The PDK used here is ASAP7 with modified .lib files: the timing, capacitance and power values were changed, while the .lef, .gds and wire RC files are unchanged. All results below are for the modified .lib, and differ from what the original PDK gives.

--- config.mk ---
export PLATFORM = asap7
export DESIGN_NAME = lsu_axi_rd_arb_flat
export DESIGN_NICKNAME = d
export VERILOG_FILES = /design/src/rtl/lsu_axi_rd_arb_pkg.sv /design/src/rtl/lsu_axi_rd_arb_if.sv /design/src/rtl/lsu_axi_rd_arb_rr_arb.sv /design/src/rtl/lsu_axi_rd_arb.sv /design/src/flat_wrapper.sv
export SDC_FILE = /design/constraint.sdc
export NUM_CORES = 1
export LEC_CHECK = 0
export ABC_AREA = 1
export BC_NLDM_LIB_FILES = /design/modified/asap7sc7p5t_AO_RVT_FF_nldm_211120.lib /design/modified/asap7sc7p5t_INVBUF_RVT_FF_nldm_220122.lib /design/modified/asap7sc7p5t_OA_RVT_FF_nldm_211120.lib /design/modified/asap7sc7p5t_SIMPLE_RVT_FF_nldm_211120.lib /design/modified/asap7sc7p5t_SEQ_RVT_FF_nldm_220123.lib
export BUFFER_PORTS_ARGS = -buffer_cell BUFx2_ASAP7_75t_R
export CAP_MARGIN = 25
export CORE_MARGIN = 3
export CORE_UTILIZATION = 44
export CORNER = BC
export DETAILED_ROUTE_END_ITERATION = 6
export GPL_TIMING_DRIVEN = 1
export HOLD_SLACK_MARGIN = 12.0
export PLACE_DENSITY = 0.8
export SLEW_MARGIN = 20
export SYNTH_ARGS = -nofsm -noshare
export SYNTH_HDL_FRONTEND = slang
export SYNTH_SLANG_ARGS = --single-unit
--- constraint.sdc ---
# times in ps, capacitances in fF
create_clock -name clk -period 340 [get_ports clk]
set_clock_uncertainty 15 [all_clocks]
set_input_delay 0 -clock clk [delete_from_list [all_inputs] [get_ports clk]]
set_output_delay 0 -clock clk [all_outputs]
set_load 2 [all_outputs]
--- src/rtl/lsu_axi_rd_arb_pkg.sv ---
// Shared types and field widths for the LSU AXI read arbiter.
// The FSM state encoding, the command field widths and the packed
// per-command struct live here so that every file agrees on them.
package lsu_axi_rd_arb_pkg;

  localparam int LEN_W   = 8;
  localparam int SIZE_W  = 3;
  localparam int BURST_W = 2;
  localparam int STR_W   = 3;
  localparam int SRAM_W  = 12;
  localparam int NUM_W   = 8;
  localparam int DATA_W  = 64;
  localparam int RESP_W  = 2;
  localparam int WDOG_W  = 16;

  typedef enum logic [1:0] {
    IDLE  = 2'd0,
    ISSUE = 2'd1,
    BUSY  = 2'd2,
    DRAIN = 2'd3
  } arb_state_t;

  // The DRAM address is parameterised, so it is carried next to this
  // struct rather than inside it.
  typedef struct packed {
    logic [LEN_W-1:0]   len;
    logic [SIZE_W-1:0]  size;
    logic [BURST_W-1:0] burst;
    logic [STR_W-1:0]   str;
    logic [SRAM_W-1:0]  sram_addr;
    logic [NUM_W-1:0]   num;
  } lsu_rd_cmd_t;

  // Width of an index into n requesters, never narrower than one bit.
  function automatic int ptr_width(input int n);
    return (n > 1) ? $clog2(n) : 1;
  endfunction

endpackage

--- src/rtl/lsu_axi_rd_arb_if.sv ---
// Bundle of the requester-side and downstream-side signals of the
// LSU AXI read arbiter. The slave modport is the arbiter's view, the
// master modport is the view of whatever surrounds it.
interface lsu_axi_rd_arb_if
  import lsu_axi_rd_arb_pkg::*;
#(
  parameter int NREQ   = 4,
  parameter int ADDR_W = 10
) ();

  logic [NREQ-1:0]         req_arvld;
  logic [NREQ*ADDR_W-1:0]  req_araddr;
  logic [NREQ*LEN_W-1:0]   req_arlen;
  logic [NREQ*SIZE_W-1:0]  req_arsize;
  logic [NREQ*BURST_W-1:0] req_arburst;
  logic [NREQ*STR_W-1:0]   req_arstr;
  logic [NREQ*SRAM_W-1:0]  req_sram_addr;
  logic [NREQ*NUM_W-1:0]   req_arnum;
  logic [NREQ-1:0]         req_arrdy;
  logic [NREQ-1:0]         req_rrdy;
  logic [NREQ-1:0]         req_rvld;
  logic [DATA_W-1:0]       req_rdata;
  logic [RESP_W-1:0]       req_rresp;
  logic                    req_rlast;
  logic [SRAM_W-1:0]       req_sram_addr_o;
  logic [NREQ-1:0]         req_done;

  logic [ADDR_W-1:0]       arb_araddr;
  logic [LEN_W-1:0]        arb_arlen;
  logic [SIZE_W-1:0]       arb_arsize;
  logic [BURST_W-1:0]      arb_arburst;
  logic [STR_W-1:0]        arb_arstr;
  logic [SRAM_W-1:0]       arb_sram_addr;
  logic [NUM_W-1:0]        arb_arnum;
  logic                    arb_arvld;
  logic                    arb_rrdy;

  logic                    axi_arrdy;
  logic                    axi_rvld;
  logic [DATA_W-1:0]       axi_rdata;
  logic [RESP_W-1:0]       axi_rresp;
  logic                    axi_rlast;
  logic [SRAM_W-1:0]       axi_sram_addr;
  logic                    axi_done;

  logic                    wdog_err;

  modport slave (
    input  req_arvld, req_araddr, req_arlen, req_arsize, req_arburst,
           req_arstr, req_sram_addr, req_arnum, req_rrdy,
           axi_arrdy, axi_rvld, axi_rdata, axi_rresp, axi_rlast,
           axi_sram_addr, axi_done,
    output req_arrdy, req_rvld, req_rdata, req_rresp, req_rlast,
           req_sram_addr_o, req_done,
           arb_araddr, arb_arlen, arb_arsize, arb_arburst, arb_arstr,
           arb_sram_addr, arb_arnum, arb_arvld, arb_rrdy, wdog_err
  );

  modport master (
    output req_arvld, req_araddr, req_arlen, req_arsize, req_arburst,
           req_arstr, req_sram_addr, req_arnum, req_rrdy,
           axi_arrdy, axi_rvld, axi_rdata, axi_rresp, axi_rlast,
           axi_sram_addr, axi_done,
    input  req_arrdy, req_rvld, req_rdata, req_rresp, req_rlast,
           req_sram_addr_o, req_done,
           arb_araddr, arb_arlen, arb_arsize, arb_arburst, arb_arstr,
           arb_sram_addr, arb_arnum, arb_arvld, arb_rrdy, wdog_err
  );

endinterface

--- src/rtl/lsu_axi_rd_arb_rr_arb.sv ---
// Round-robin picker: starting at ptr and searching upward with
// wrap-around, returns the first active request as a one-hot grant
// plus its index. vld is low when nobody is requesting.
module rr_arb #(
  parameter int N     = 4,
  parameter int PTR_W = 2
) (
  input  logic [N-1:0]     req,
  input  logic [PTR_W-1:0] ptr,
  output logic [N-1:0]     gnt,
  output logic [PTR_W-1:0] idx,
  output logic             vld
);

  // Walk the requesters in priority order and keep only the first hit.
  always_comb begin
    int cand;
    gnt  = '0;
    idx  = '0;
    vld  = 1'b0;
    cand = 0;
    for (int i = 0; i < N; i++) begin
      cand = int'(ptr) + i;
      if (cand >= N) cand = cand - N;
      if (!vld && req[cand]) begin
        vld       = 1'b1;
        gnt[cand] = 1'b1;
        idx       = PTR_W'(cand);
      end
    end
  end

endmodule

--- src/rtl/lsu_axi_rd_arb.sv ---
// LSU AXI read arbiter: grants one of NREQ load requesters at a time,
// forwards its command downstream, steers the read responses back to
// it and pulses req_done once the downstream engine has finished.
// Build option: define LSU_AXI_RD_ARB_WDOG_EN to add the stall
// watchdog driving wdog_err; otherwise wdog_err is tied low.
module lsu_axi_rd_arb
  import lsu_axi_rd_arb_pkg::*;
#(
  parameter int NREQ     = 4,
  parameter int ADDR_W   = 10,
  parameter int WDOG_CYC = 1024
) (
  input logic              clk,
  input logic              rst,
  lsu_axi_rd_arb_if.slave  bus
);

  localparam int PTR_W = ptr_width(NREQ);

  arb_state_t        state;
  logic [PTR_W-1:0]  rr_ptr;
  logic [PTR_W-1:0]  owner;
  logic              busy_first;
  logic              arvld_q;
  logic [ADDR_W-1:0] cmd_addr;
  lsu_rd_cmd_t       cmd;

  logic [NREQ-1:0]   gnt;
  logic [PTR_W-1:0]  gnt_idx;
  logic              gnt_vld;
  logic [ADDR_W-1:0] win_addr;
  lsu_rd_cmd_t       win_cmd;
  logic [NREQ-1:0]   owner_oh;
  logic              grant;
  logic              resp_phase;
  logic              drain_exit;

  rr_arb #(.N(NREQ), .PTR_W(PTR_W)) u_rr_arb (
    .req (bus.req_arvld),
    .ptr (rr_ptr),
    .gnt (gnt),
    .idx (gnt_idx),
    .vld (gnt_vld)
  );

  // Everything visible is held low while rst is asserted, even before
  // the reset edge has pulled the FSM back to IDLE.
  assign grant      = (state == IDLE) && gnt_vld && bus.axi_arrdy && !rst;
  assign resp_phase = ((state == BUSY) || (state == DRAIN)) && !rst;
  assign drain_exit = (state == DRAIN) && !bus.axi_rvld && !rst;

  // Pick the winning requester's command fields out of the packed inputs.
  always_comb begin
    win_addr          = bus.req_araddr[gnt_idx*ADDR_W +: ADDR_W];
    win_cmd.len       = bus.req_arlen[gnt_idx*LEN_W +: LEN_W];
    win_cmd.size      = bus.req_arsize[gnt_idx*SIZE_W +: SIZE_W];
    win_cmd.burst     = bus.req_arburst[gnt_idx*BURST_W +: BURST_W];
    win_cmd.str       = bus.req_arstr[gnt_idx*STR_W +: STR_W];
    win_cmd.sram_addr = bus.req_sram_addr[gnt_idx*SRAM_W +: SRAM_W];
    win_cmd.num       = bus.req_arnum[gnt_idx*NUM_W +: NUM_W];
  end

  // One-hot view of the current owner for steering rvld and done.
  always_comb begin
    owner_oh        = '0;
    owner_oh[owner] = 1'b1;
  end

  // Transaction FSM: grant, issue, collect responses, drain, rotate.
  // axi_done is ignored in the first BUSY cycle because the downstream
  // done counter only catches up one cycle after the command is taken.
  always_ff @(posedge clk) begin
    if (rst) begin
      state      <= IDLE;
      rr_ptr     <= '0;
      owner      <= '0;
      busy_first <= 1'b0;
      arvld_q    <= 1'b0;
      cmd_addr   <= '0;
      cmd        <= '0;
    end else begin
      unique case (state)
        IDLE: begin
          if (grant) begin
            owner    <= gnt_idx;
            cmd_addr <= win_addr;
            cmd      <= win_cmd;
            arvld_q  <= 1'b1;
            state    <= ISSUE;
          end
        end
        ISSUE: begin
          if (arvld_q && bus.axi_arrdy) begin
            arvld_q    <= 1'b0;
            busy_first <= 1'b1;
            state      <= BUSY;
          end
        end
        BUSY: begin
          busy_first <= 1'b0;
          if (!busy_first && bus.axi_done) state <= DRAIN;
        end
        DRAIN: begin
          if (!bus.axi_rvld) begin
            state  <= IDLE;
            rr_ptr <= (owner == PTR_W'(NREQ - 1)) ? '0 : owner + 1'b1;
          end
        end
        default: state <= IDLE;
      endcase
    end
  end

  assign bus.req_arrdy       = grant ? gnt : '0;
  assign bus.arb_arvld       = arvld_q && !rst;
  assign bus.arb_araddr      = cmd_addr;
  assign bus.arb_arlen       = cmd.len;
  assign bus.arb_arsize      = cmd.size;
  assign bus.arb_arburst     = cmd.burst;
  assign bus.arb_arstr       = cmd.str;
  assign bus.arb_sram_addr   = cmd.sram_addr;
  assign bus.arb_arnum       = cmd.num;

  assign bus.req_rvld        = (resp_phase && bus.axi_rvld) ? owner_oh : '0;
  assign bus.arb_rrdy        = resp_phase && bus.req_rrdy[owner];
  assign bus.req_rdata       = bus.axi_rdata;
  assign bus.req_rresp       = bus.axi_rresp;
  assign bus.req_rlast       = bus.axi_rlast;
  assign bus.req_sram_addr_o = bus.axi_sram_addr;
  assign bus.req_done        = drain_exit ? owner_oh : '0;

`ifdef LSU_AXI_RD_ARB_WDOG_EN
  logic [WDOG_W-1:0] wdog_cnt;
  logic              wdog_err_q;

  // Stall watchdog: counts cycles without response progress while a
  // command is pending and latches a sticky error once the limit is hit.
  always_ff @(posedge clk) begin
    if (rst) begin
      wdog_cnt   <= '0;
      wdog_err_q <= 1'b0;
    end else begin
      if (grant || (bus.axi_rvld && bus.arb_rrdy)) begin
        wdog_cnt <= '0;
      end else if (((state == ISSUE) || (state == BUSY)) && (wdog_cnt != '1)) begin
        wdog_cnt <= wdog_cnt + 1'b1;
      end
      if (int'(wdog_cnt) >= WDOG_CYC) wdog_err_q <= 1'b1;
    end
  end

  assign bus.wdog_err = wdog_err_q && !rst;
`else
  assign bus.wdog_err = 1'b0;
`endif

endmodule

--- src/flat_wrapper.sv ---
// flat-port wrapper written by rule: the top's interface ports become plain ports
module lsu_axi_rd_arb_flat import lsu_axi_rd_arb_pkg::*;
#(
  parameter int NREQ     = 4,
  parameter int ADDR_W   = 10,
  parameter int WDOG_CYC = 1024
)
  (clk, rst, bus_req_arvld, bus_req_araddr, bus_req_arlen, bus_req_arsize, bus_req_arburst, bus_req_arstr, bus_req_sram_addr, bus_req_arnum, bus_req_rrdy, bus_axi_arrdy, bus_axi_rvld, bus_axi_rdata, bus_axi_rresp, bus_axi_rlast, bus_axi_sram_addr, bus_axi_done, bus_req_arrdy, bus_req_rvld, bus_req_rdata, bus_req_rresp, bus_req_rlast, bus_req_sram_addr_o, bus_req_done, bus_arb_araddr, bus_arb_arlen, bus_arb_arsize, bus_arb_arburst, bus_arb_arstr, bus_arb_sram_addr, bus_arb_arnum, bus_arb_arvld, bus_arb_rrdy, bus_wdog_err);
  lsu_axi_rd_arb_if #(.NREQ(NREQ), .ADDR_W(ADDR_W)) bus_i ();
  input logic clk;
  input logic rst;
  input wire logic [$bits(bus_i.req_arvld)-1:0] bus_req_arvld;
  input wire logic [$bits(bus_i.req_araddr)-1:0] bus_req_araddr;
  input wire logic [$bits(bus_i.req_arlen)-1:0] bus_req_arlen;
  input wire logic [$bits(bus_i.req_arsize)-1:0] bus_req_arsize;
  input wire logic [$bits(bus_i.req_arburst)-1:0] bus_req_arburst;
  input wire logic [$bits(bus_i.req_arstr)-1:0] bus_req_arstr;
  input wire logic [$bits(bus_i.req_sram_addr)-1:0] bus_req_sram_addr;
  input wire logic [$bits(bus_i.req_arnum)-1:0] bus_req_arnum;
  input wire logic [$bits(bus_i.req_rrdy)-1:0] bus_req_rrdy;
  input wire logic [$bits(bus_i.axi_arrdy)-1:0] bus_axi_arrdy;
  input wire logic [$bits(bus_i.axi_rvld)-1:0] bus_axi_rvld;
  input wire logic [$bits(bus_i.axi_rdata)-1:0] bus_axi_rdata;
  input wire logic [$bits(bus_i.axi_rresp)-1:0] bus_axi_rresp;
  input wire logic [$bits(bus_i.axi_rlast)-1:0] bus_axi_rlast;
  input wire logic [$bits(bus_i.axi_sram_addr)-1:0] bus_axi_sram_addr;
  input wire logic [$bits(bus_i.axi_done)-1:0] bus_axi_done;
  output wire logic [$bits(bus_i.req_arrdy)-1:0] bus_req_arrdy;
  output wire logic [$bits(bus_i.req_rvld)-1:0] bus_req_rvld;
  output wire logic [$bits(bus_i.req_rdata)-1:0] bus_req_rdata;
  output wire logic [$bits(bus_i.req_rresp)-1:0] bus_req_rresp;
  output wire logic [$bits(bus_i.req_rlast)-1:0] bus_req_rlast;
  output wire logic [$bits(bus_i.req_sram_addr_o)-1:0] bus_req_sram_addr_o;
  output wire logic [$bits(bus_i.req_done)-1:0] bus_req_done;
  output wire logic [$bits(bus_i.arb_araddr)-1:0] bus_arb_araddr;
  output wire logic [$bits(bus_i.arb_arlen)-1:0] bus_arb_arlen;
  output wire logic [$bits(bus_i.arb_arsize)-1:0] bus_arb_arsize;
  output wire logic [$bits(bus_i.arb_arburst)-1:0] bus_arb_arburst;
  output wire logic [$bits(bus_i.arb_arstr)-1:0] bus_arb_arstr;
  output wire logic [$bits(bus_i.arb_sram_addr)-1:0] bus_arb_sram_addr;
  output wire logic [$bits(bus_i.arb_arnum)-1:0] bus_arb_arnum;
  output wire logic [$bits(bus_i.arb_arvld)-1:0] bus_arb_arvld;
  output wire logic [$bits(bus_i.arb_rrdy)-1:0] bus_arb_rrdy;
  output wire logic [$bits(bus_i.wdog_err)-1:0] bus_wdog_err;
  assign bus_i.req_arvld = bus_req_arvld;
  assign bus_i.req_araddr = bus_req_araddr;
  assign bus_i.req_arlen = bus_req_arlen;
  assign bus_i.req_arsize = bus_req_arsize;
  assign bus_i.req_arburst = bus_req_arburst;
  assign bus_i.req_arstr = bus_req_arstr;
  assign bus_i.req_sram_addr = bus_req_sram_addr;
  assign bus_i.req_arnum = bus_req_arnum;
  assign bus_i.req_rrdy = bus_req_rrdy;
  assign bus_i.axi_arrdy = bus_axi_arrdy;
  assign bus_i.axi_rvld = bus_axi_rvld;
  assign bus_i.axi_rdata = bus_axi_rdata;
  assign bus_i.axi_rresp = bus_axi_rresp;
  assign bus_i.axi_rlast = bus_axi_rlast;
  assign bus_i.axi_sram_addr = bus_axi_sram_addr;
  assign bus_i.axi_done = bus_axi_done;
  assign bus_req_arrdy = bus_i.req_arrdy;
  assign bus_req_rvld = bus_i.req_rvld;
  assign bus_req_rdata = bus_i.req_rdata;
  assign bus_req_rresp = bus_i.req_rresp;
  assign bus_req_rlast = bus_i.req_rlast;
  assign bus_req_sram_addr_o = bus_i.req_sram_addr_o;
  assign bus_req_done = bus_i.req_done;
  assign bus_arb_araddr = bus_i.arb_araddr;
  assign bus_arb_arlen = bus_i.arb_arlen;
  assign bus_arb_arsize = bus_i.arb_arsize;
  assign bus_arb_arburst = bus_i.arb_arburst;
  assign bus_arb_arstr = bus_i.arb_arstr;
  assign bus_arb_sram_addr = bus_i.arb_sram_addr;
  assign bus_arb_arnum = bus_i.arb_arnum;
  assign bus_arb_arvld = bus_i.arb_arvld;
  assign bus_arb_rrdy = bus_i.arb_rrdy;
  assign bus_wdog_err = bus_i.wdog_err;
  lsu_axi_rd_arb #(.NREQ(NREQ), .ADDR_W(ADDR_W), .WDOG_CYC(WDOG_CYC)) u_core (.clk(clk), .rst(rst), .bus(bus_i));
endmodule
--- asap7_excerpts/config.mk ---
# Excerpt of asap7/config.mk
# The design's config.mk overrides what is set with ?=.
export DONT_USE_CELLS          = *x1p*_ASAP7* *xp*_ASAP7*
export DONT_USE_CELLS          += SDF* ICG*
export PLACE_DENSITY ?= 0.60
export MIN_ROUTING_LAYER       ?= M2
export MIN_CLK_ROUTING_LAYER   ?= M4
export MAX_ROUTING_LAYER       ?= M7
--- asap7_excerpts/tech.lef ---
# Excerpt of asap7/lef/asap7_tech_1x_201209.lef
LAYER M1
  TYPE ROUTING ;
  DIRECTION VERTICAL ;
  PITCH 0.036 ;
  WIDTH 0.018 ;
END M1
LAYER M2
  TYPE ROUTING ;
  DIRECTION HORIZONTAL ;
  WIDTH 0.018 ;
  PITCH 0.045 0.036 ;
END M2
LAYER M3
  TYPE ROUTING ;
  DIRECTION VERTICAL ;
  PITCH 0.036 ;
  WIDTH 0.018 ;
END M3
LAYER M4
  TYPE ROUTING ;
  DIRECTION HORIZONTAL ;
  PITCH 0.048 ;
  WIDTH 0.024 ;
END M4
LAYER M5
  TYPE ROUTING ;
  DIRECTION VERTICAL ;
  PITCH 0.048 ;
  WIDTH 0.024 ;
END M5
LAYER M6
  TYPE ROUTING ;
  DIRECTION HORIZONTAL ;
  PITCH 0.064 ;
  WIDTH 0.032 ;
END M6
LAYER M7
  TYPE ROUTING ;
  DIRECTION VERTICAL ;
  PITCH 0.064 ;
  WIDTH 0.032 ;
  TYPE ROUTING ;
  DIRECTION VERTICAL ;
END M7
# Excerpt of asap7/lef/asap7sc7p5t_28_R_1x_220121a.lef
SITE asap7sc7p5t
  CLASS CORE ;
  SIZE 0.054 BY 0.270 ;
END asap7sc7p5t
--- asap7_excerpts/setRC.tcl ---
# Excerpt of asap7/setRC.tcl
# kohm/um and fF/um, for estimates until the routed wires are extracted.
set_layer_rc -layer M2 -resistance 4.62311E-02 -capacitance 1.84542E-01
set_layer_rc -layer M3 -resistance 3.63251E-02 -capacitance 1.53955E-01
set_layer_rc -layer M4 -resistance 2.03083E-02 -capacitance 1.89434E-01
set_layer_rc -layer M5 -resistance 1.93005E-02 -capacitance 1.71593E-01
set_layer_rc -layer M6 -resistance 1.18619E-02 -capacitance 1.76146E-01
set_layer_rc -layer M7 -resistance 1.25311E-02 -capacitance 1.47030E-01
set_wire_rc -signal -resistance 3.23151E-02 -capacitance 1.73323E-01
set_wire_rc -clock -resistance 5.13971E-02 -capacitance 1.44549E-01
--- asap7_excerpts/modified/cells.lib ---
/* modified .lib (not the original values) */
/* An excerpt, not the whole library; the values are the modified ones that the flow read. Cells:
   for some kinds of gate, the type with the most total area after synthesis (run 1). Some cells of
   the worst setup path after layout (run 1) are included. Delay tables are given for some arcs of
   that path, cut to the rows and columns near its slews and loads. Of an arc's conditions, only
   those that set its delay on the path are kept. The other tables are samples, cut to their first
   index points. Units and nominal conditions, the same in each file, are given once. Everything
   else is left out. */
/* /design/modified/asap7sc7p5t_AO_RVT_FF_nldm_211120.lib (modified) */
library (asap7sc7p5t_AO_RVT_FF_nldm_211120) {
  delay_model : table_lookup;
  capacitive_load_unit (1,ff);
  leakage_power_unit : "1pW";
  time_unit : "1ps";
  voltage_unit : "1V";
  nom_voltage : 0.77;
  lu_table_template (delay_template_7x7_x1) {
    variable_1 : input_net_transition;
    variable_2 : total_output_net_capacitance;
  }
  power_lut_template (power_template_7x7_x1) {
    variable_1 : input_transition_time;
    variable_2 : total_output_net_capacitance;
  }
  cell (AOI21x1_ASAP7_75t_R) {
    area : 0.11664;
    leakage_power () {
      value : 71.0975;
    }
    pin (Y) {
      direction : output;
      function : "(!A1 * !B) + (!A2 * !B)";
      timing () {
        related_pin : "A1";
        timing_sense : negative_unate;
        timing_type : combinational;
        cell_rise (delay_template_7x7_x1) {
          index_1 ("5, 10");
          index_2 ("2.88, 5.76, 11.52");
          values ( \
            "16.5959, 26.2023, 45.2195", \
            "18.0642, 27.7263, 46.8176" \
          );
        }
      }
      internal_power () {
        related_pin : "B";
        when : "(!A1 * !A2)";
        rise_power (power_template_7x7_x1) {
          index_1 ("5, 10");
          index_2 ("0.36, 0.72, 1.44");
          values ( \
            "0.295568, 0.29992, 0.304442", \
            "0.290594, 0.293008, 0.297267" \
          );
        }
      }
    }
    pin (A1) {
      direction : input;
      capacitance : 1.06622;
    }
    pin (A2) {
      direction : input;
      capacitance : 0.937202;
    }
    pin (B) {
      direction : input;
      capacitance : 1.06779;
    }
  }
}
/* /design/modified/asap7sc7p5t_INVBUF_RVT_FF_nldm_220122.lib (modified) */
library (asap7sc7p5t_INVBUF_RVT_FF_nldm_211120) {
  lu_table_template (delay_template_7x7_x1) {
    variable_1 : input_net_transition;
    variable_2 : total_output_net_capacitance;
  }
  cell (BUFx2_ASAP7_75t_R) {
    area : 0.0729;
    leakage_power () {
      value : 61.7548;
    }
    pin (Y) {
      direction : output;
      function : "A";
    }
    pin (A) {
      direction : input;
      capacitance : 0.732843;
    }
  }
  cell (BUFx6f_ASAP7_75t_R) {
    area : 0.1458;
    pin (Y) {
      direction : output;
      function : "A";
      timing () {
        related_pin : "A";
        timing_sense : positive_unate;
        timing_type : combinational;
        cell_fall (delay_template_7x7_x1) {
          index_1 ("10, 20, 40, 80, 160");
          index_2 ("2.88, 5.76, 11.52, 23.04");
          values ( \
            "24.1908, 27.1212, 32.1185, 40.9008", \
            "29.7575, 32.7333, 37.639, 46.4164", \
            "37.747, 40.8879, 46.0211, 54.9878", \
            "48.9538, 52.3693, 57.8898, 67.1702", \
            "64.6572, 68.4589, 74.4062, 84.0805" \
          );
        }
      }
    }
    pin (A) {
      direction : input;
      capacitance : 1.69311;
    }
  }
  cell (INVx1_ASAP7_75t_R) {
    area : 0.04374;
    leakage_power () {
      value : 20.5482;
    }
    pin (Y) {
      direction : output;
      function : "!A";
      timing () {
        related_pin : "A";
        timing_sense : negative_unate;
        timing_type : combinational;
        cell_rise (delay_template_7x7_x1) {
          index_1 ("5, 10");
          index_2 ("0.72, 1.44, 2.88");
          values ( \
            "5.5599, 7.67398, 11.8137", \
            "7.14212, 9.4742, 13.5953" \
          );
        }
      }
    }
    pin (A) {
      direction : input;
      capacitance : 0.731576;
    }
  }
}
/* /design/modified/asap7sc7p5t_OA_RVT_FF_nldm_211120.lib (modified) */
library (asap7sc7p5t_OA_RVT_FF_nldm_211120) {
  lu_table_template (delay_template_7x7_x1) {
    variable_1 : input_net_transition;
    variable_2 : total_output_net_capacitance;
  }
  cell (OA21x2_ASAP7_75t_R) {
    area : 0.10206;
    leakage_power () {
      value : 85.243;
    }
    pin (Y) {
      direction : output;
      function : "(A1 * B) + (A2 * B)";
      timing () {
        related_pin : "B";
        timing_sense : positive_unate;
        timing_type : combinational;
        when : "(A1 * !A2)";
        cell_rise (delay_template_7x7_x1) {
          index_1 ("10, 20, 40");
          index_2 ("1.44, 2.88");
          values ( \
            "25.8794, 29.7289", \
            "28.5867, 32.4307", \
            "32.7866, 36.7309" \
          );
        }
      }
    }
    pin (A1) {
      direction : input;
      capacitance : 0.742028;
    }
    pin (A2) {
      direction : input;
      capacitance : 0.778188;
    }
    pin (B) {
      direction : input;
      capacitance : 0.763585;
    }
  }
}
/* /design/modified/asap7sc7p5t_SIMPLE_RVT_FF_nldm_211120.lib (modified) */
library (asap7sc7p5t_SIMPLE_RVT_FF_nldm_250407) {
  lu_table_template (delay_template_7x7) {
    variable_1 : input_net_transition;
    variable_2 : total_output_net_capacitance;
  }
  power_lut_template (power_template_7x7) {
    variable_1 : input_transition_time;
    variable_2 : total_output_net_capacitance;
  }
  cell (AND3x1_ASAP7_75t_R) {
    area : 0.08748;
    cell_leakage_power : 63.1927;
    leakage_power () {
      value : 63.1927;
    }
    pin (Y) {
      direction : output;
      function : "(A * B * C)";
      timing () {
        related_pin : "A";
        timing_sense : positive_unate;
        timing_type : combinational;
        cell_rise (delay_template_7x7) {
          index_1 ("5, 10");
          index_2 ("0.72, 1.44");
          values ( \
            "28.2205, 32.8071", \
            "30.4704, 35.0314" \
          );
        }
      }
    }
    pin (A) {
      direction : input;
      capacitance : 0.601056;
    }
    pin (B) {
      direction : input;
      capacitance : 0.563451;
    }
    pin (C) {
      direction : input;
      capacitance : 0.593784;
    }
  }
  cell (NAND2x2_ASAP7_75t_R) {
    area : 0.1458;
    pin (Y) {
      direction : output;
      function : "(!A) + (!B)";
      timing () {
        related_pin : "A";
        timing_sense : negative_unate;
        timing_type : combinational;
        cell_rise (delay_template_7x7) {
          index_1 ("5, 10, 20");
          index_2 ("1.44, 2.88");
          values ( \
            "9.24268, 11.6638", \
            "11.2183, 13.6542", \
            "14.6702, 17.5859" \
          );
        }
      }
    }
    pin (A) {
      direction : input;
      capacitance : 2.309;
    }
    pin (B) {
      direction : input;
      capacitance : 2.44394;
    }
  }
  cell (NAND3x1_ASAP7_75t_R) {
    area : 0.16038;
    cell_leakage_power : 72.0476;
    leakage_power () {
      value : 72.0476;
    }
    pin (Y) {
      direction : output;
      function : "(!A) + (!B) + (!C)";
      internal_power () {
        related_pin : "C";
        rise_power (power_template_7x7) {
          index_1 ("5, 10, 20");
          index_2 ("0.72, 1.44, 2.88");
          values ( \
            "1.09391, 1.09602, 1.09723", \
            "1.07654, 1.0785, 1.08328", \
            "1.06388, 1.06577, 1.06938" \
          );
        }
      }
    }
    pin (A) {
      direction : input;
      capacitance : 1.56275;
    }
    pin (B) {
      direction : input;
      capacitance : 1.52016;
    }
    pin (C) {
      direction : input;
      capacitance : 1.46675;
    }
  }
  cell (NOR2x1_ASAP7_75t_R) {
    area : 0.08748;
    cell_leakage_power : 36.6983;
    leakage_power () {
      value : 36.6983;
    }
    pin (Y) {
      direction : output;
      function : "(!A * !B)";
    }
    pin (A) {
      direction : input;
      capacitance : 1.15481;
    }
    pin (B) {
      direction : input;
      capacitance : 1.17044;
    }
  }
  cell (NOR2x2_ASAP7_75t_R) {
    area : 0.1458;
    pin (Y) {
      direction : output;
      function : "(!A * !B)";
      timing () {
        related_pin : "A";
        timing_sense : negative_unate;
        timing_type : combinational;
        cell_rise (delay_template_7x7) {
          index_1 ("20, 40");
          index_2 ("1.44, 2.88, 5.76");
          values ( \
            "10.4459, 13.0474, 17.6296", \
            "12.716, 15.9141, 21.3982" \
          );
        }
      }
    }
    pin (A) {
      direction : input;
      capacitance : 2.23481;
    }
    pin (B) {
      direction : input;
      capacitance : 2.36017;
    }
  }
  cell (TIELOx1_ASAP7_75t_R) {
    area : 0.04374;
    cell_leakage_power : 0.959251;
    leakage_power () {
      value : 0.959251;
    }
    pin (L) {
      direction : output;
      function : "0";
    }
  }
  cell (XOR2x2_ASAP7_75t_R) {
    area : 0.16038;
    cell_leakage_power : 140.371;
    leakage_power () {
      value : 140.371;
    }
    pin (Y) {
      direction : output;
      function : "(A * !B) + (!A * B)";
      timing () {
        related_pin : "A";
        timing_sense : non_unate;
        timing_type : combinational;
        cell_rise (delay_template_7x7) {
          index_1 ("5, 10, 20");
          index_2 ("1.44, 2.88, 5.76");
          values ( \
            "33.7981, 37.5807, 44.0198", \
            "35.945, 39.7336, 46.1714", \
            "39.6788, 43.4706, 49.9124" \
          );
        }
      }
    }
    pin (A) {
      direction : input;
      capacitance : 1.15516;
    }
    pin (B) {
      direction : input;
      capacitance : 1.25482;
    }
  }
}
/* /design/modified/asap7sc7p5t_SEQ_RVT_FF_nldm_220123.lib (modified) */
library (asap7sc7p5t_SEQ_RVT_FF_nldm_220123) {
  lu_table_template (delay_template_7x7) {
    variable_1 : input_net_transition;
    variable_2 : total_output_net_capacitance;
  }
  power_lut_template (passive_power_template_7x1) {
    variable_1 : input_transition_time;
  }
  cell (DFFHQNx1_ASAP7_75t_R) {
    area : 0.2916;
    leakage_power () {
      value : 141.656;
    }
    pin (QN) {
      direction : output;
      function : "IQN";
    }
    pin (CLK) {
      direction : input;
      capacitance : 0.495909;
      internal_power () {
        when : "(!D * !QN)";
        fall_power (passive_power_template_7x1) {
          index_1 ("5, 10, 20");
          values ( \
            "1.07301, 1.06435, 1.05664" \
          );
        }
      }
    }
    pin (D) {
      direction : input;
      capacitance : 0.590282;
    }
    ff (IQN,IQNN) {
      clocked_on : "CLK";
      next_state : "!D";
    }
  }
  cell (DFFHQNx2_ASAP7_75t_R) {
    area : 0.30618;
    pin (QN) {
      direction : output;
      function : "IQN";
      timing () {
        related_pin : "CLK";
        timing_sense : non_unate;
        timing_type : rising_edge;
        cell_fall (delay_template_7x7) {
          index_1 ("20, 40, 80");
          index_2 ("11.52, 23.04");
          values ( \
            "62.0017, 77.1869", \
            "65.7901, 80.979", \
            "70.756, 85.9589" \
          );
        }
      }
    }
    pin (CLK) {
      direction : input;
      capacitance : 0.495861;
    }
    pin (D) {
      direction : input;
      capacitance : 0.590475;
    }
    ff (IQN,IQNN) {
      clocked_on : "CLK";
      next_state : "!D";
    }
  }
}
(results with the modified .lib)
Cells and area after synthesis (run 1), for the excerpt's cell types
- instances and area (library cell ; count ; area (um2)):
    AOI21x1 ; 241 ; 28.110
    DFFHQNx1 ; 54 ; 15.746
    NAND3x1 ; 92 ; 14.755
    INVx1 ; 249 ; 10.891
    BUFx2 ; 121 ; 8.821
    NOR2x1 ; 91 ; 7.961
    OA21x2 ; 13 ; 1.327
    AND3x1 ; 10 ; 0.875
    BUFx6f ; 3 ; 0.437
    NAND2x2 ; 3 ; 0.437
    NOR2x2 ; 2 ; 0.292
    XOR2x2 ; 1 ; 0.160
    TIELOx1 ; 1 ; 0.044
    types not in the excerpt (16) ; 106 ; 11.562
    all cells ; 987 ; 101.418

Slew, load and delay along the final worst setup path (run 1)
Loads are pin plus wire capacitance. Wire resistance can move a delay away from a plain table lookup.
- path type: reg-to-output
- clock arrival at the launching flip-flop: 87.5 ps
- arcs (library cell ; arc ; transitions ; input wire delay (ps) ; input slew (ps) ; output load (fF) ; cell delay (ps) ; arrival at the output (ps)):
    DFFHQNx2 ; CLK -> QN ; rise -> fall ; 0.0 ; 39.1 ; 11.93 ; 65.8 ; 153.4
    BUFx6f ; A -> Y ; fall -> fall ; 0.7 ; 43.0 ; 8.17 ; 43.6 ; 197.6
    NOR2x2 ; A -> Y ; fall -> rise ; 1.1 ; 21.9 ; 2.42 ; 12.4 ; 211.2
    NOR2x2 ; B -> Y ; rise -> fall ; 0.2 ; 15.6 ; 3.41 ; 12.1 ; 223.5
    NAND2x2 ; A -> Y ; fall -> rise ; 0.4 ; 16.2 ; 2.12 ; 14.6 ; 238.5
    AOI21x1 ; A1 -> Y ; rise -> fall ; 0.1 ; 19.7 ; 2.90 ; 19.5 ; 258.1
    BUFx6f ; A -> Y ; fall -> fall ; 0.2 ; 25.5 ; 3.41 ; 32.4 ; 290.8
    BUFx6f ; A -> Y ; fall -> fall ; 0.3 ; 12.5 ; 2.12 ; 24.8 ; 315.9
    AOI21x1 ; A1 -> Y ; fall -> rise ; 0.2 ; 9.4 ; 4.35 ; 22.7 ; 338.7
    BUFx6f ; A -> Y ; rise -> rise ; 0.2 ; 44.2 ; 5.27 ; 37.2 ; 376.2
    OA21x2 ; B -> Y ; rise -> rise ; 0.5 ; 18.0 ; 2.24 ; 30.0 ; 406.7
    BUFx6f ; A -> Y ; rise -> rise ; 0.4 ; 17.0 ; 2.35 ; 25.7 ; 432.8
- arrival time: 433.1 ps
- required time: 325.0 ps
- slack: -108.1 ps

(results with the modified .lib)
==> impl_metrics.ini, run 1 <==
[floorplan]
rows = 55
coreArea_um2 = 225
die_h_um = 21.2
pin_count = 416
dieArea_um2 = 449
initial_utilization_pct = 45.2
die_w_um = 21.2

[grt]
grt_pass1_wl_um = 6170
grt_use_total_pct = 11.1
grt_max_degree = 51
overflow = 0
grt_pass1_vias = 10500

[layout]
drive_gt1_share_pct = 56.2
final_cells = 1906
fin_nets = 2071
antenna_cells = 0
final_util_pct = 76.9
nFillCells = 788
area_growth_syn_to_layout_pct = 70.2

[synth]
synth_cell_types = 29
synth_area_leader_cell = AOI21x1
ys_seq_area_share_pct = 15.5
synthTopCellsByArea = AOI21x1 (28%), DFFHQNx1 (16%), NAND3x1 (15%), INVx1 (11%), BUFx2 (8.7%)
synth_warnings = 1
synth_top_area_share_pct = 27.7
syn_inst = 987
synthFlopType = DFFHQNx1
synthArstFlopShare_pct = 0
avgSynthCellArea_um2 = 0.103
syn_area_um2 = 101
syn_nets = 1263
synth-seq-cells = 54

[worst_setup_path]
rr_startpoint = u_core.rr_ptr[0]$_SDFFE_PP0P_
crit_start = u_core.rr_ptr[0]$_SDFFE_PP0P_
crit_family = buffers and inverters
cp_max_fo = 6
crit_top_cell = BUFx6f
reg2reg_slack_ps = -107
cp.arrival_ps = 433
worstPathRequired_ps = 325
slowest_delay_ps = 66
worst-path-buf-inv = 5
critPathSlowestCell = DFFHQNx2
end_kind = output pin
path_cells = BUFx6f, NOR2x2, NOR2x2, NAND2x2, AOI21x1, BUFx6f, BUFx6f, AOI21x1, BUFx6f, OA21x2, BUFx6f
path_class = flip-flop to output pin
cp-start-kind = flip-flop

[timing]
rsz0062_at_grt = true
min_period_over_period_pct = 132
postLayoutSetupSlackWorst_ps = -108
drv_slew = 0
timing.slew.headroom_pct = 44.6
finalHoldViolCount = 19
setup_viol = 54
fin_hold_ws_ps = -46.0
fin_crit_ps = 448
max_freq_mhz = 2230
tightest_slew_ps = 177

[detailed_routing]
wl_um = 5440
vias_per_cell = 6.69
wirelength_m2_um = 1360
via_count = 12700
drtIter0Drc = 184
wl_m3_um = 2660
firstDrtPassIters = 6
wl_m4_um = 733
ant_nets = 0
wl_per_cell_um = 2.85
route.detailed.drc = 0

[placement]
dpl.hpwl_um = 2530
place_inst = 1264
place.gp.congestion = 0.561
port_buffers = 256

[clock_network]
htree_levels = 2
root_buffer = BUFx4
clk_pin_slew_worst_paths_ps = 39
clock-sinks = 54
cts_tree = done
clockBufferDepth = 2
numCtsBuffers = 5
clock_latency_ps = 88

[power_and_ir_drop]
p_leak_nw = 80.5
power_density_mw_per_mm2 = 7220
ir_drop_uv = 2970

[run_status]
status = finished with violations
violations = hold timing, setup timing

[run]
maxCapViolCount = 0

[hold_path]
hp-class = input port to flip-flop
hold_start = bus_req_arburst[5]
-- layout make-up --
| class | count | area (um2) | area share (%) |
|---|---|---|---|
| multi-input cells | 536 | 64.0 | 37.1 |
| clock inverters | 2 | 0.102 | 0.0591 |
| clock buffers | 6 | 0.627 | 0.363 |
| well taps | 110 | 3.21 | 1.86 |
| repair buffers | 945 | 77.7 | 45.0 |
| tie cells | 1 | 0.0437 | 0.0253 |
| flip-flops and latches | 54 | 15.8 | 9.13 |
| inverters | 252 | 11.2 | 6.50 |
-- final timing paths --
kind / endpoint / cells past startpoint
worst max-delay path: bus_req_arrdy[3] / 11
worst max register to register: u_core.bus.arb_sram_addr[2]$_SDFFE_PP0P_ / 14
worst min register to register: u_core.state[0]$_SDFFE_PP0P_ / 2
worst min-delay path: u_core.bus.arb_arburst[1]$_SDFFE_PP0P_ / 7
-- cells in the mapped netlist, types with 3 or more instances --
| cell type | count |
|---|---|
| AND2x2 | 4 |
| AND3x1 | 10 |
| AO21x1 | 48 |
| AOI21x1 | 241 |
| BUFx12f | 10 |
| BUFx2 | 121 |
| BUFx3 | 10 |
| BUFx6f | 3 |
| DFFHQNx1 | 54 |
| INVx1 | 249 |
| NAND2x1 | 17 |
| NAND2x2 | 3 |
| NAND3x1 | 92 |
| NOR2x1 | 91 |
| OA211x2 | 3 |
| OA21x2 | 13 |
-- per-stage QoR --
| stage | setup WS, ps | TNS, ps | power [mW] | hold slack [ps] | instance area, um2 |
|---|---|---|---|---|---|
| after detailed placement | -59.6 | -2837 | 0.827 | -15.0 | 118 |
| after global placement | -54.6 | -2629 | 0.823 | -15.0 | 118 |
| after floorplan | -41.7 | -1873 | 0.745 | -4.66 | 104 |
| after CTS | -104 | -4392 | 1.10 | -59.8 | 146 |
| after global routing | -120 | -5773 | 1.27 | -46.7 | 173 |
| final | -108 | -5231 | 1.25 | -46.0 | 173 |
-- cells in the final DEF, fill, tap and decap left out, types with 2 or more instances in the layout --
cell / instances
AND2x2: 4
AND3x1: 9
AO21x1: 48
AO22x1: 2
AO32x1: 2
AOI21x1: 241
BUFx12f: 24
BUFx2: 834
BUFx3: 32
BUFx4: 5
BUFx4f: 8
BUFx6f: 47
DFFHQNx1: 53
INVx1: 247
INVx2: 4
NAND2x1: 13
NAND2x2: 9
NAND3x1: 82
NAND3x2: 10
NOR2x1: 83
NOR2x2: 10
OA211x2: 3
OA21x2: 13
-- per-layer routing --
| layer | share of wire (%) | GRT usage (%) | vias to the layer above |
|---|---|---|---|
| M7 | 0 | 0 | - |
| M6 | 0 | 0 | 0 |
| M5 | 12 | 8.62 | 0 |
| M4 | 13 | 7.49 | 439 |
| M3 | 49 | 22.1 | 1296 |
| M2 | 25 | 16.8 | 6414 |
| M1 | - | - | 4598 |
-- cells by family (layout without fill, tap and decap cells) --
logic type                count (synthesis)  after routing  share of synthesized area [%]
DFF                                      54             54                           15.5
xor gates and xnor gates                  1              1                          0.158
AOI/OAI and AO/OA                       313            313                           34.6
and+or+nand+nor                         220            222                           25.9
buffers and inverters                   398           1205                           23.7
other                                     1              1                         0.0431
-- what timing repair did --
| item | CTS | global route |
|---|---|---|
| gates resized for setup | 93 | 46 |
| hold buffers | 263 | 319 |
| pin swaps | 15 | 23 |
| endpoints found under the setup margin | 58 | 57 |
| hold endpoints to repair | 132 | 125 |
| setup buffers | 18 | 10 |
| gates cloned | 19 | 10 |
-- registers in the layout (all words and copies together) (netlist names) --
name	count
u_core.arvld_q	1
u_core.bus.arb_araddr	10
u_core.bus.arb_arburst	2
u_core.bus.arb_arlen	8
u_core.bus.arb_arnum	8
u_core.bus.arb_arsize	3
u_core.bus.arb_arstr	3
u_core.bus.arb_sram_addr	12
u_core.busy_first	1
u_core.owner	2
u_core.rr_ptr	2
u_core.state	2
-- worst min-delay path, delay by kind of cell --
family | cells | cell delay, ps
and+or+nand+nor | 1 | 9
buffers and inverters | 3 | 35
AOI/OAI and AO/OA | 3 | 25
-- power breakdown --
part / internal [mW] / switching, mW
combinational: 0.370 / 0.335
clock: 0.0547 / 0.0803
sequential: 0.393 / 0.0133
total: 0.817 / 0.428
Note: power is estimated with default switching activity, not from simulation.
==> run 2: changes to the inputs <==
Settings changed: CORE_UTILIZATION 44 to 42, SYNTH_HIERARCHICAL from default to 1, SYNTH_MINIMUM_KEEP_SIZE from default to 0.
(results with the modified .lib)
==> run 2 against run 1 <==
The run still ends with hold timing, setup timing unresolved. Routed wire length fell by 14%. Register-to-register slack better by 11 ps. Global-route usage decreased by 0.83 points. Worst setup slack better by 12 ps. Clock-buffer cell count shrank 1.
==> impl_metrics.ini, run 2 <==
[detailed_routing]
firstDrtPassIters = 4
wl_per_cell_um = 2.76
route.detailed.drc = 0
wl_um = 4650
via_count = 10900
vias_per_cell = 6.45
drtIter0Drc = 122
ant_nets = 0

[timing]
drv_slew = 0
setup-tns-final_ps = -4532
fin_crit_ps = 436
max_freq_mhz = 2290
tightest_slew_ps = 128
timing.slew.headroom_pct = 59.9
min_period_over_period_pct = 128
fin_hold_ws_ps = -51.9
setup_viol = 55
postLayoutSetupSlackWorst_ps = -96.4
finalHoldViolCount = 42
rsz0062_at_grt = true

[worst_setup_path]
slowest_delay_ps = 57
reg2reg_slack_ps = -96
path_cells = INVx4, NOR2x2, INVx3, NAND2x2, NAND2x2, AOI21x1, BUFx3, AOI21x1, NOR2x1, OR2x6, BUFx4f, NAND2x1, AOI21x1, NOR3x1, NOR2x1
crit_top_cell = AOI21x1
rr_startpoint = u_core/rr_ptr[0]$_SDFFE_PP0P_
critPathSlowestCell = BUFx4f
ff2ff_path_depth = 15
end_kind = flip-flop
path_class = flip-flop to flip-flop
cp_max_fo = 13
cp.arrival_ps = 508
cp-start-kind = flip-flop
rr_endpoint = u_core/bus.arb_arnum[7]$_SDFFE_PP0P_
worstPathRequired_ps = 412

[synth]
yosysMostFrequentCell = AOI21x1
synth_area_leader_cell = AOI21x1
synthTopCellsByArea = AOI21x1 (21%), DFFHQNx1 (18%), NAND2x1 (16%), NOR2x1 (11%), BUFx2 (8.9%)
syn_nets = 1119
synth_top_area_share_pct = 21.3
syn_area_um2 = 87.2
syn_inst = 843
synth_warnings = 34
synthArstFlopShare_pct = 0
ys_top_cells_by_count = AOI21x1 (159), NAND2x1 (157), INVx1 (124)
avgSynthCellArea_um2 = 0.103
ys_seq_area_share_pct = 18.1
synth-seq-cells = 54
synthFlopType = DFFHQNx1
synth_cell_types = 22

[grt]
grt_use_total_pct = 10.3
grt_max_degree = 34
grt_pass1_wl_um = 5230
overflow = 0
grt_pass1_vias = 8878

[power_and_ir_drop]
power_density_mw_per_mm2 = 13200
internal_power_mw = 1.14
p_leak_nw = 69.7
swShare_pct = 42.2
p_sw_mw = 0.833
total_power_mw = 1.97
pwr-share-comb_pct = 67.9
p_clk_share_pct = 6.5
seqPwrFrac_pct = 25.6
ir_drop_uv = 3790

[clock_network]
root_buffer = BUFx4
clk_pin_slew_worst_paths_ps = 42
numCtsBuffers = 5
clock_latency_ps = 88
cts_tree = done
clock-sinks = 54
htree_levels = 2
clockBufferDepth = 2

[floorplan]
initial_utilization_pct = 43.2
coreArea_um2 = 202
dieArea_um2 = 416
die_w_um = 20.4
rows = 52
die_h_um = 20.4
pin_count = 416

[layout]
antenna_cells = 0
final_util_pct = 74.3
nFillCells = 714
area_growth_syn_to_layout_pct = 71.8
fin_nets = 1856
final_common_cell = BUFx2
drive_gt1_share_pct = 59.1
largest_reg_flops = 12
layout.cells.most_common_list = BUFx2 (767), AOI21x1 (159), NAND2x1 (148)

[hold_path]
holdPathEnd = u_core/bus.arb_sram_addr[8]$_SDFFE_PP0P_
hold_start = bus_req_sram_addr[20]
hold_depth = 4
hp-class = input port to flip-flop

[run_status]
status = finished with violations
violations = hold timing, setup timing

[placement]
dpl.hpwl_um = 2290
place.gp.congestion = 0.561
port_buffers = 256

[run]
maxCapViolCount = 0
-- run 2: through the flow --
stage	instances	hold slack (ps)	setup slack, ps	area (um2)
after floorplan	843	3.10	-58.8	91.0
after global placement	1139	-15.0	-58.7	106
after detailed placement	1139	-15.0	-64.7	106
after CTS	1393	-60.4	-84.3	127
after global routing	1684	-53.8	-106	150
final	1684	-51.9	-96.4	150
-- run 2: logic make-up (layout without fill, tap and decap cells) --
family | Yosys count | count (layout) | share of synthesized area [%]
AND/OR/NAND/NOR | 319 | 320 | 35.1
buffers and inverters | 261 | 997 | 18.5
AO/OA/AOI/OAI | 208 | 208 | 28.2
flip-flops | 54 | 54 | 18.1
other | 1 | 1 | 0.0502
-- run 2: repair_timing --
action	4_1_cts	5_1_grt
gates cloned	4	5
hold buffers	234	281
hold endpoints to repair	133	125
setup buffers	9	5
gates resized for setup	37	34
pin swaps	4	25
setup endpoints to repair	55	55
-- run 2: worst max-delay path by stage --
stage | start | endpoint | slack (ps) | cells past startpoint
after floorplan | u_core/rr_ptr[1]$_SDFFE_PP0P_ | u_core/bus.arb_araddr[3]$_SDFFE_PP0P_ | -59 | 17
after global placement | u_core/rr_ptr[0]$_SDFFE_PP0P_ | u_core/bus.arb_araddr[6]$_SDFFE_PP0P_ | -59 | 14
after detailed placement | u_core/rr_ptr[0]$_SDFFE_PP0P_ | u_core/bus.arb_araddr[4]$_SDFFE_PP0P_ | -65 | 14
after CTS | u_core/rr_ptr[0]$_SDFFE_PP0P_ | u_core/bus.arb_sram_addr[1]$_SDFFE_PP0P_ | -84 | 16
after global routing | u_core/rr_ptr[0]$_SDFFE_PP0P_ | u_core/bus.arb_arnum[7]$_SDFFE_PP0P_ | -106 | 15
final | u_core/rr_ptr[0]$_SDFFE_PP0P_ | u_core/bus.arb_arnum[7]$_SDFFE_PP0P_ | -96 | 15
-- run 2: critical path: cells and delay by family, from the launching register on --
| kind | cells | cell delay (ps) |
|---|---|---|
| simple gates | 8 | 176 |
| flops | 1 | 52 |
| buf+inv | 4 | 128 |
| compound gates | 3 | 56 |
-- run 2: area by class of cell --
cell class | instances | area, um2 | share of cell area, %
Timing Repair inverter | 2 | 0.204 | 0.136
Sequential cell | 54 | 15.7 | 10.5
Tap cell | 104 | 3.03 | 2.03
Tie cell | 1 | 0.0437 | 0.0292
Clock buffer | 5 | 0.510 | 0.341
Inverter | 132 | 6.25 | 4.18
Multi-Input combinational cell | 528 | 56.3 | 37.6
Timing Repair Buffer | 856 | 67.6 | 45.1
Clock inverter | 2 | 0.117 | 0.0779
-- run 2: metal layers --
layer | wire length [um] | up-vias | track usage (%)
M7 | 0 | - | 0
M6 | 0 | 0 | 0
M5 | 513 | 0 | 7.13
M4 | 868 | 268 | 9.97
M3 | 2030 | 1128 | 17.5
M2 | 1240 | 5452 | 17.0
M1 | - | 4010 | -
-- run 2: power groups by stage --
stage / clock, mW / combinational, mW / sequential [mW]
6_report: 0.128 / 1.34 / 0.506
5_1_grt: 0.133 / 1.37 / 0.508
4_1_cts: 0.129 / 1.15 / 0.503
3_5_place_dp: 0 / 0.999 / 0.517
3_3_place_gp: 0 / 0.993 / 0.516
2_1_floorplan: 0 / 0.888 / 0.514
==> run 3: changes to the inputs <==
Settings changed: CORE_ASPECT_RATIO from default to 2, CORE_MARGIN 3 to 1.5, REMOVE_ABC_BUFFERS from default to 1.
(results with the modified .lib)
==> run 3 against run 2 <==
The flow still finishes with violations (hold timing, setup timing). Core utilization is 3.5 points higher. Final cell count is 6.1% higher. Total power is 8.9% higher. Via count is 5.2% higher. Sequential cell count stayed put. Register-to-register slack worse by 19 ps. Clock-buffer cell count is 1 higher. Critical path type unchanged.
==> impl_metrics.ini, run 3 (synthesized netlist as in run 2, its figures left out) <==
[worst_setup_path]
cp_max_fo = 8
end_kind = flip-flop
slowest_delay_ps = 49
crit_start = u_core/rr_ptr[0]$_SDFFE_PP0P_
crit_top_cell = AOI21x1
path_cells = INVx3, NOR2x2, INVx3, NAND2x2, NAND2x2, AOI21x1, BUFx3, AOI21x1, NOR2x1, OR2x6, BUFx6f, INVx8, BUFx12f, NAND2x1, AOI21x1, AOI21x1, AOI21x1
worstPathRequired_ps = 402
critPathSlowestCell = DFFHQNx1
cp.arrival_ps = 517
cp-start-kind = flip-flop
rr_startpoint = u_core/rr_ptr[0]$_SDFFE_PP0P_
path_class = flip-flop to flip-flop
reg2reg_slack_ps = -115

[floorplan]
dieArea_um2 = 308
initial_utilization_pct = 42.4
die_w_um = 13.2
pin_count = 416
rows = 75
die_h_um = 23.4
coreArea_um2 = 206

[timing]
setup_viol = 55
rsz0062_at_grt = true
drv_slew = 0
timing.slew.headroom_pct = 35.3
max_freq_mhz = 2200
tightest_slew_ps = 207
fin_hold_ws_ps = -9.95
postLayoutSetupSlackWorst_ps = -115
min_period_over_period_pct = 134
finalHoldViolCount = 34
fin_crit_ps = 455

[clock_network]
clk_pin_slew_worst_paths_ps = 41
clock-sinks = 54
htree_levels = 2
clockBufferDepth = 2
numCtsBuffers = 5
root_buffer = BUFx4
cts_tree = done
clock_latency_ps = 88

[detailed_routing]
vias_per_cell = 6.40
wl_um = 4770
ant_nets = 0
firstDrtPassIters = 4
via_count = 11400
wl_m4_um = 748
wl_per_cell_um = 2.67
wl_m3_um = 2280
route.detailed.drc = 0
routed.top_layer = M7
drtIter0Drc = 80
wirelength_m2_um = 1220

[layout]
fin_nets = 1911
area_growth_syn_to_layout_pct = 83.4
layout.cells.most_common_list = BUFx2 (800), AOI21x1 (159), INVx1 (121), NAND2x1 (121), NOR2x1 (100)
antenna_cells = 0
final_common_cell = BUFx2
largest_reg_flops = 12
drive_gt1_share_pct = 62.1
nFillCells = 741

[grt]
grt_use_total_pct = 14.9
grt_pass1_wl_um = 5650
overflow = 0
grt_pass1_vias = 9308
grt_max_degree = 26

[placement]
port_buffers = 256
dp_slack_ps = -116
dpl.hpwl_um = 2880
place.gp.congestion = 0.626

[power_and_ir_drop]
p_leak_nw = 75.7
ir_drop_uv = 5140
power_density_mw_per_mm2 = 13400

[run_status]
violations = hold timing, setup timing
status = finished with violations

[run]
maxCapViolCount = 0

[hold_path]
hold_start = bus_req_arlen[27]
hp-class = input port to flip-flop
## run 3: cell types whose count changed in the layout (fill, tap and decap cells not counted), moves of 2 or more
cell	before	now
BUFx12f	15	28
BUFx6f	21	30
NAND2x2	15	42
BUFx2	767	800
NAND2x1	148	121
INVx5	2	0
## run 3: area by class of cell
class | instances | area, um2 | share of cell area [%]
tap | 150 | 4.37 | 2.74
timing repair inverter | 3 | 0.262 | 0.164
clock buffer | 6 | 0.627 | 0.392
inverter | 132 | 6.25 | 3.91
clock inverter | 2 | 0.102 | 0.0638
multi-input combinational | 527 | 57.8 | 36.1
timing repair buffer | 911 | 74.7 | 46.7
sequential | 54 | 15.7 | 9.85
tie | 1 | 0.0437 | 0.0274
## run 3: repair_timing
action	4_1_cts	5_1_grt
cloned	20	2
endpoints found under the setup margin	55	55
resized for setup	142	22
pin swaps	66	14
setup buffers	21	3
hold endpoints to repair	133	107
hold buffers	249	298
## run 3: per-stage QoR
stage	instances	util, %	area, um2	setup TNS, ps	total power, mW
after floorplan	714	-	76.9	-36838	1.32
after global placement	1187	52.1	107	-5355	1.48
after detailed placement	1187	52.1	107	-5634	1.49
after CTS	1485	66.5	137	-4503	1.97
after global routing	1786	77.8	160	-5782	2.19
final	1786	77.8	160	-5169	2.15
## run 3: worst max-delay path, delay by kind of cell (launching register included)
family                 cells  cell delay (ps)
AO/OA/AOI/OAI              5               77
buffers and inverters      6              157
flip-flops                 1               49
AND/OR/NAND/NOR            6              130
## run 3: final timing paths
path                                           endpoint  cells after the start
hold / removal     u_core/bus.arb_arlen[3]$_SDFFE_PP0P_                      7
setup reg to reg  u_core/bus.arb_araddr[0]$_SDFFE_PP0P_                     17
hold reg to reg    u_core/bus.arb_arnum[4]$_SDFFE_PP0P_                      3
setup / recovery  u_core/bus.arb_araddr[0]$_SDFFE_PP0P_                     17
## run 3: power by group
part	total, mW	switching (mW)	internal, mW
logic	1.50	0.777	0.728
registers	0.506	0.0332	0.473
clock network	0.137	0.0820	0.0547
## run 3: per-layer routing
layer | GRT usage [%] | vias up
M2 | 22.7 | 5728
M5 | 9.22 | 20
M1 | - | 4120
M7 | 0 | -
M3 | 29.5 | 1201
M4 | 11.5 | 339
M6 | 1.46 | 16
